===== config.mk =====
export PLATFORM = ihp-sg13g2
export DESIGN_NAME = sdram_output_layer
export DESIGN_NICKNAME = d
export VERILOG_FILES = /design/src/rtl/sdram_output_layer.sv
export SDC_FILE = /design/constraint.sdc
export NUM_CORES = 2
export LEC_CHECK = 0
export BUFFER_PORTS_ARGS = -buffer_cell sg13g2_buf_2
export CAP_MARGIN = 10
export CORE_ASPECT_RATIO = 1.25
export CORE_MARGIN = 25
export CORE_UTILIZATION = 54
export CTS_BUF_LIST = sg13g2_buf_4
export DETAILED_ROUTE_END_ITERATION = 8
export GPL_ROUTABILITY_DRIVEN = 0
export PLACE_DENSITY = 0.72
export SLEW_MARGIN = 20
export SYNTH_ARGS = -nofsm -noshare
export SYNTH_HDL_FRONTEND = slang
export SYNTH_SLANG_ARGS = --single-unit
export TNS_END_PERCENT = 1

===== constraint.sdc =====
create_clock -name clk -period 7.2 [get_ports clk]
set_clock_uncertainty 0.1 [all_clocks]
set_input_delay 1.44 -clock clk [delete_from_list [all_inputs] [get_ports clk]]
set_output_delay 1.44 -clock clk [all_outputs]
set_load 0.01 [all_outputs]

===== src/rtl/sdram_output_layer.sv =====
// Output layer of the digit classifier: 200 hidden sums x 10 output weights read from SDRAM, argmax digit written back.
// Optional HIDDEN_RELU_EN clamps negative hidden values to zero before the MAC.
module sdram_output_layer #(
  parameter int unsigned HID_BASE = 158000,
  parameter int unsigned N_HID    = 200,
  parameter int unsigned WGT_BASE = 160000,
  parameter int unsigned N_OUT    = 10,
  parameter int unsigned RES_ADDR = 162000
) (
  input  logic        clk,
  input  logic        reset_n,
  input  logic        start_sig,
  output logic        done_sig,
  output logic        read_n,
  output logic        write_n,
  output logic        chipselect,
  input  logic        waitrequest,
  output logic [31:0] address,
  output logic [1:0]  byteenable,
  input  logic        readdatavalid,
  input  logic [15:0] readdata,
  output logic [15:0] writedata,
  output logic [3:0]  digit,
  output logic [3:0]  s
);

  localparam int unsigned CW   = $clog2(N_HID + 1);
  localparam int unsigned OW   = 4;
  localparam int unsigned AW   = 32;
  localparam int unsigned DW   = 16;
  localparam int unsigned PW   = 32;
  localparam int unsigned ACCW = 40;

  localparam logic [2:0] S_IDLE     = 3'd0;
  localparam logic [2:0] S_RD_HID   = 3'd1;
  localparam logic [2:0] S_WAIT_HID = 3'd2;
  localparam logic [2:0] S_RD_WGT   = 3'd3;
  localparam logic [2:0] S_WAIT_WGT = 3'd4;
  localparam logic [2:0] S_NEXT_OUT = 3'd5;
  localparam logic [2:0] S_WRITE    = 3'd6;
  localparam logic [2:0] S_DONE     = 3'd7;

  localparam logic [CW-1:0] C_N_HID  = CW'(N_HID);
  localparam logic [CW-1:0] C_LAST_I = CW'(N_HID - 1);
  localparam logic [OW-1:0] C_LAST_O = OW'(N_OUT - 1);

  logic [2:0]             r_state,    w_state_n;
  logic [CW-1:0]          r_issue,    w_issue_n;
  logic [CW-1:0]          r_resp,     w_resp_n;
  logic [OW-1:0]          r_o,        w_o_n;
  logic [AW-1:0]          r_addr,     w_addr_n;
  logic [AW-1:0]          r_wbase,    w_wbase_n;
  logic                   r_read_n,   w_read_n_n;
  logic                   r_write_n,  w_write_n_n;
  logic [DW-1:0]          r_wdata,    w_wdata_n;
  logic                   r_done,     w_done_n;
  logic [OW-1:0]          r_digit,    w_digit_n;
  logic signed [ACCW-1:0] r_acc,      w_acc_n;
  logic signed [ACCW-1:0] r_best,     w_best_n;
  logic [OW-1:0]          r_best_idx, w_best_idx_n;
  logic signed [PW-1:0]   r_prod,     w_prod_n;
  logic                   r_prod_v,   w_prod_v_n;
  logic                   r_cs;
  logic [1:0]             r_be;

  logic                   w_accept;
  logic                   w_rsp_ok;
  logic                   w_hid_we;
  logic [CW-1:0]          w_hid_idx;
  logic signed [DW-1:0]   w_hid_raw;
  logic signed [DW-1:0]   w_hid_f;
  logic signed [DW-1:0]   w_rdata;
  logic signed [PW-1:0]   w_prod;
  logic                   w_take;
  logic [OW-1:0]          w_win_idx;

  logic signed [DW-1:0]   r_hid_buf [N_HID];

  assign w_accept  = !r_read_n && !waitrequest;
  // Responses beyond the expected count (stray or late) never advance the counter.
  assign w_rsp_ok  = readdatavalid && (r_resp < C_N_HID);
  assign w_hid_idx = (r_resp < C_N_HID) ? r_resp : '0;
  assign w_hid_raw = r_hid_buf[w_hid_idx];
  assign w_rdata   = $signed(readdata);

`ifdef HIDDEN_RELU_EN
  assign w_hid_f = w_hid_raw[DW-1] ? '0 : w_hid_raw;
`else
  assign w_hid_f = w_hid_raw;
`endif

  assign w_prod    = PW'(w_hid_f) * PW'(w_rdata);
  // Output 0 always seeds best; later outputs need a strict win so ties keep the lower index.
  assign w_take    = (r_o == '0) || (r_acc > r_best);
  assign w_win_idx = w_take ? r_o : r_best_idx;

  // Hidden-value buffer, filled in response order.
  always_ff @(posedge clk) begin
    if (w_hid_we) begin
      r_hid_buf[w_hid_idx] <= w_rdata;
    end
  end

  // Next-state and next-register logic.
  always_comb begin
    w_state_n    = r_state;
    w_issue_n    = r_issue;
    w_resp_n     = r_resp;
    w_o_n        = r_o;
    w_addr_n     = r_addr;
    w_wbase_n    = r_wbase;
    w_read_n_n   = r_read_n;
    w_write_n_n  = r_write_n;
    w_wdata_n    = r_wdata;
    w_done_n     = r_done;
    w_digit_n    = r_digit;
    w_acc_n      = r_acc;
    w_best_n     = r_best;
    w_best_idx_n = r_best_idx;
    w_prod_n     = r_prod;
    w_prod_v_n   = 1'b0;
    w_hid_we     = 1'b0;

    if (r_prod_v) begin
      w_acc_n = r_acc + ACCW'(r_prod);
    end

    case (r_state)
      S_IDLE: begin
        w_issue_n    = '0;
        w_resp_n     = '0;
        w_o_n        = '0;
        w_acc_n      = '0;
        w_best_n     = '0;
        w_best_idx_n = '0;
        w_wbase_n    = AW'(WGT_BASE);
        w_read_n_n   = 1'b1;
        w_write_n_n  = 1'b1;
        if (start_sig) begin
          w_state_n  = S_RD_HID;
          w_read_n_n = 1'b0;
          w_addr_n   = AW'(HID_BASE);
        end
      end

      S_RD_HID: begin
        if (w_rsp_ok) begin
          w_hid_we = 1'b1;
          w_resp_n = r_resp + CW'(1);
        end
        if (w_accept) begin
          if (r_issue == C_LAST_I) begin
            w_read_n_n = 1'b1;
            w_state_n  = S_WAIT_HID;
          end else begin
            w_issue_n = r_issue + CW'(1);
            w_addr_n  = r_addr + AW'(1);
          end
        end
      end

      S_WAIT_HID: begin
        if (w_rsp_ok) begin
          w_hid_we = 1'b1;
          w_resp_n = r_resp + CW'(1);
        end
        if (r_resp == C_N_HID) begin
          w_state_n  = S_RD_WGT;
          w_resp_n   = '0;
          w_issue_n  = '0;
          w_read_n_n = 1'b0;
          w_addr_n   = AW'(WGT_BASE);
          w_wbase_n  = AW'(WGT_BASE);
        end
      end

      S_RD_WGT: begin
        if (w_rsp_ok) begin
          w_prod_n   = w_prod;
          w_prod_v_n = 1'b1;
          w_resp_n   = r_resp + CW'(1);
        end
        if (w_accept) begin
          if (r_issue == C_LAST_I) begin
            w_read_n_n = 1'b1;
            w_state_n  = S_WAIT_WGT;
          end else begin
            w_issue_n = r_issue + CW'(1);
            w_addr_n  = r_addr + AW'(1);
          end
        end
      end

      S_WAIT_WGT: begin
        if (w_rsp_ok) begin
          w_prod_n   = w_prod;
          w_prod_v_n = 1'b1;
          w_resp_n   = r_resp + CW'(1);
        end
        // Leave only once the last product has been folded into the accumulator.
        if ((r_resp == C_N_HID) && !r_prod_v) begin
          w_state_n = S_NEXT_OUT;
        end
      end

      S_NEXT_OUT: begin
        if (w_take) begin
          w_best_n = r_acc;
        end
        w_best_idx_n = w_win_idx;
        w_acc_n      = '0;
        w_resp_n     = '0;
        w_issue_n    = '0;
        if (r_o != C_LAST_O) begin
          w_o_n      = r_o + OW'(1);
          w_wbase_n  = r_wbase + AW'(N_HID);
          w_addr_n   = r_wbase + AW'(N_HID);
          w_read_n_n = 1'b0;
          w_state_n  = S_RD_WGT;
        end else begin
          w_write_n_n = 1'b0;
          w_addr_n    = AW'(RES_ADDR);
          w_wdata_n   = {12'd0, w_win_idx};
          w_state_n   = S_WRITE;
        end
      end

      S_WRITE: begin
        if (!r_write_n && !waitrequest) begin
          w_write_n_n = 1'b1;
          w_digit_n   = r_best_idx;
          w_done_n    = 1'b1;
          w_state_n   = S_DONE;
        end
      end

      S_DONE: begin
        if (!start_sig) begin
          w_done_n  = 1'b0;
          w_state_n = S_IDLE;
        end
      end

      default: begin
        w_state_n = S_IDLE;
      end
    endcase
  end

  // State and datapath registers.
  always_ff @(posedge clk) begin
    if (!reset_n) begin
      r_state    <= S_IDLE;
      r_issue    <= '0;
      r_resp     <= '0;
      r_o        <= '0;
      r_addr     <= '0;
      r_wbase    <= AW'(WGT_BASE);
      r_read_n   <= 1'b1;
      r_write_n  <= 1'b1;
      r_wdata    <= '0;
      r_done     <= 1'b0;
      r_digit    <= '0;
      r_acc      <= '0;
      r_best     <= '0;
      r_best_idx <= '0;
      r_prod     <= '0;
      r_prod_v   <= 1'b0;
      r_cs       <= 1'b1;
      r_be       <= 2'b11;
    end else begin
      r_state    <= w_state_n;
      r_issue    <= w_issue_n;
      r_resp     <= w_resp_n;
      r_o        <= w_o_n;
      r_addr     <= w_addr_n;
      r_wbase    <= w_wbase_n;
      r_read_n   <= w_read_n_n;
      r_write_n  <= w_write_n_n;
      r_wdata    <= w_wdata_n;
      r_done     <= w_done_n;
      r_digit    <= w_digit_n;
      r_acc      <= w_acc_n;
      r_best     <= w_best_n;
      r_best_idx <= w_best_idx_n;
      r_prod     <= w_prod_n;
      r_prod_v   <= w_prod_v_n;
      r_cs       <= 1'b1;
      r_be       <= 2'b11;
    end
  end

  assign done_sig   = r_done;
  assign read_n     = r_read_n;
  assign write_n    = r_write_n;
  assign chipselect = r_cs;
  assign address    = r_addr;
  assign byteenable = r_be;
  assign writedata  = r_wdata;
  assign digit      = r_digit;
  assign s          = {1'b0, r_state};

endmodule


==> impl_metrics.py <==
metrics = {
    "sta": {
        "worstMarginPinSlew_ps": 1341,
        "fmax_ghz": 0.1196,
        "period_minus_slack_ps": 8360,
        "fin_hold_ws_ps": 184.8,
        "post-route-period-util_pct": 116.1,
        "max_slew_margin_pct": 46.50,
        "grt_setup_unrepaired": "true",
        "final-setup-viol-count": 13,
        "hold_viol": 0,
        "drv_fanout": 12,
        "worst_slack_ps": -1160,
        "slew_viol_final": 0,
    },
    "worst_setup_path": {
        "cpPeakStageDelay_ps": 400,
        "crit_type": "reg -> reg",
        "worstPathRequired_ps": 7830,
        "start_kind": "register",
        "critPathSlowestCell": "nand4_1",
        "cp_max_fo": 8,
        "worstPathArrival_ps": 8990,
        "end_kind": "register",
        "crit_top_cell": "o21ai_1",
    },
    "cells_and_area": {
        "syn2layout_area_growth_pct": 19.38,
        "final_nets": 26520,
        "drive_gt1_share_pct": 9.564,
        "final_cells": 26910,
        "multi_input_comb_area_sq_um": 141100,
        "final-seq-area_sq_um": 167200,
        "nFillCells": 30760,
    },
    "power_and_ir_drop": {
        "ir_drop_mv": 77.19,
        "pwr_density_cell_nw_per_um2": 204.2,
        "power_uw": 81300,
        "leakage_uw": 15.72,
    },
    "route": {
        "num_vias": 180400,
        "wl_per_cell_um": 41.08,
        "post_drt_via_cell_ratio": 6.706,
        "drt-pass1-iter-count": 8,
        "drt_first_iter_violations": 22590,
        "post-route-drc-count": 0,
        "antenna_left": 0,
        "routed_wl_mm": 1105,
    },
    "run_status": {
        "status": "finished with violations",
        "violations": "fanout limit, setup timing",
    },
    "min_path": {
        "hold_path_class": "reg -> reg",
    },
    "clocking": {
        "ctsHtreeMaxLevel": 7,
        "cts_buffers": 706,
        "clock_sinks": 3412,
        "clk_latency_ps": 890,
        "root_buffer": "buf_4",
        "cts_max_path_buffers": 4,
        "cts.clk_slew.worst_paths_ps": 60,
        "cts_tree": "built",
    },
    "global_route": {
        "grt_first_pass_wirelength_mm": 1493,
        "grt.overflow.total": 0,
        "grt_antenna_before_repair": 10,
        "grt_pass1_vias": 163100,
        "grt_max_degree": 17,
        "grt_usage_pct": 19.47,
    },
    "logic_synthesis": {
        "synth_warnings": 1,
        "yosysSeqAreaShare_pct": 50.12,
        "netlist_area_sq_um": 333500,
        "synth.avg_cell_area_sq_um": 17.03,
        "synth_ff_type": "dfrbpq_1",
        "ys_ff_latch": 3412,
        "synthCells": 19590,
        "synth_cell_types": 43,
    },
    "place": {
        "place_inst": 25660,
        "dp_slack_ps": -1506,
        "numPortBuffers": 66,
        "hpwlAfterDp_mm": 901.0,
    },
    "floorplan": {
        "start_util_pct": 54.16,
        "die_x_um": 753.0,
        "die_y_um": 928.7,
        "die_area_sq_um": 699300,
        "num_rows": 232,
        "core_area_sq_um": 615800,
        "taps": 0,
        "num_io_pins": 83,
    },
    "flow_run": {
        "drv_cap": 0,
    },
}
worst max-delay path: cells and delay by family (launching register included):
| family | cells | cell delay [ps] |
|---|---|---|
| flops | 1 | 220 |
| compound gates | 24 | 3010 |
| xor+xnor | 5 | 730 |
| simple gates | 11 | 2140 |
| buf+inv | 16 | 1950 |
worst paths after layout:
kind,slack [ps],to,start,depth (start not counted)
max reg2reg,-1160,r_prod[30],r_resp[3],56
min reg2reg,180,r_hid_buf[179][13],r_hid_buf[179][13],2
max,-1160,r_prod[30],r_resp[3],56
min,180,r_hid_buf[179][13],r_hid_buf[179][13],2
sequential cells by signal (all words and copies together) (netlist names), 4 cells and up:
register / cells
r_wbase: 29
r_best_idx: 4
r_prod: 32
r_o: 4
r_acc: 40
r_hid_buf: 3200
digit: 4
r_issue: 8
writedata: 4
r_resp: 8
address: 32
r_best: 40
cell families (layout without fill, tap and decap cells):
family                 count (synthesis)  count (layout)  share of synthesized area [%]
XOR/XNOR                             663             663                          2.885
other                                  2            3453                       0.004352
buffers and inverters               2792            6660                          7.672
AO/OA/AOI/OAI                       4866            4866                          14.29
multiplexers                        1844            1844                          10.10
flip-flops                          3412            3412                          50.12
AND/OR/NAND/NOR                     6010            6010                          14.93
layout make-up:
class	instances	area share, %
antenna	25	0.03417
inverter	518	0.7086
clock inverter	316	0.4730
clock buffer	777	2.832
timing repair buffer	5049	12.29
tie	3428	6.248
sequential	3412	41.98
multi-input combinational	13380	35.43
layer usage:
layer | wire length [um] | part of all wire [%] | GRT usage, %
Metal4 | 196000 | 18 | 7.159
Metal5 | 19910 | 1.8 | 0.6553
Metal2 | 456000 | 41 | 44.11
Metal3 | 433400 | 39 | 28.05
cell usage after synthesis (3+ instances only):
cell type	count	share of area (%)
dfrbpq_1	3412	50
o21ai_1	3151	8.6
nand2_1	2754	6.0
mux2_1	1832	10
buf_1	1533	3.3
nor2_1	921	2.0
a21oi_1	644	1.8
a22oi_1	551	1.8
nand2b_1	530	1.4
inv_1	517	0.84
xnor2_1	483	2.1
nand3_1	356	0.97
a221oi_1	345	1.5
buf_4	285	1.2
nor3_1	255	0.69
buf_2	236	0.64
and2_1	222	0.60
or2_1	214	0.58
buf_8	212	1.5
nand4_1	210	0.69
xor2_1	180	0.78
a21o_1	158	0.60
nor2b_1	125	0.34
nor4_1	123	0.40
and3_1	73	0.28
nand3b_1	72	0.27
or3_1	48	0.18
and4_1	45	0.20
or4_1	40	0.17
a21oi_2	17	0.074
mux4_1	11	0.13
nor4_2	9	0.059
buf_16	8	0.11
nor3_2	6	0.029
nand2_2	3	0.0098
report_power, final:
part	total [uW]	switching (uW)	internal, uW
clock	9200	5080	4110
sequential	25800	102	25700
combinational	46300	23000	23300
total	81300	28100	53100
timing repair:
| action | CTS | global route |
|---|---|---|
| endpoints found under the setup margin | 13 | 13 |
| pin swaps | 68 | 87 |
| gates resized for setup | 55 | 67 |
| hold buffers | 0 | 0 |
| setup buffers | 98 | 39 |
cells in the final DEF (no fill, tap or decap), types with 529 or more instances in the layout:
| cell | n |
|---|---|
| nand2b_1 | 529 |
| buf_4 | 1223 |
| mux2_1 | 1831 |
| buf_2 | 742 |
| o21ai_1 | 3151 |
| inv_1 | 759 |
| nand2_1 | 2746 |
| buf_1 | 3433 |
| nor2_1 | 907 |
| a22oi_1 | 551 |
| tiehi | 3415 |
| dfrbpq_1 | 3407 |
| a21oi_1 | 630 |
through the flow:
stage	TNS [ps]	util (%)	area, sq um
floorplan	0	-	358400
global placement	-13120	62.23	383200
detailed placement	-12150	62.23	383300
CTS	-5160	64.55	397500
global route	-14170	64.65	398100
finish	-11130	64.66	398200
Note: power is estimated with default switching activity, not from simulation.
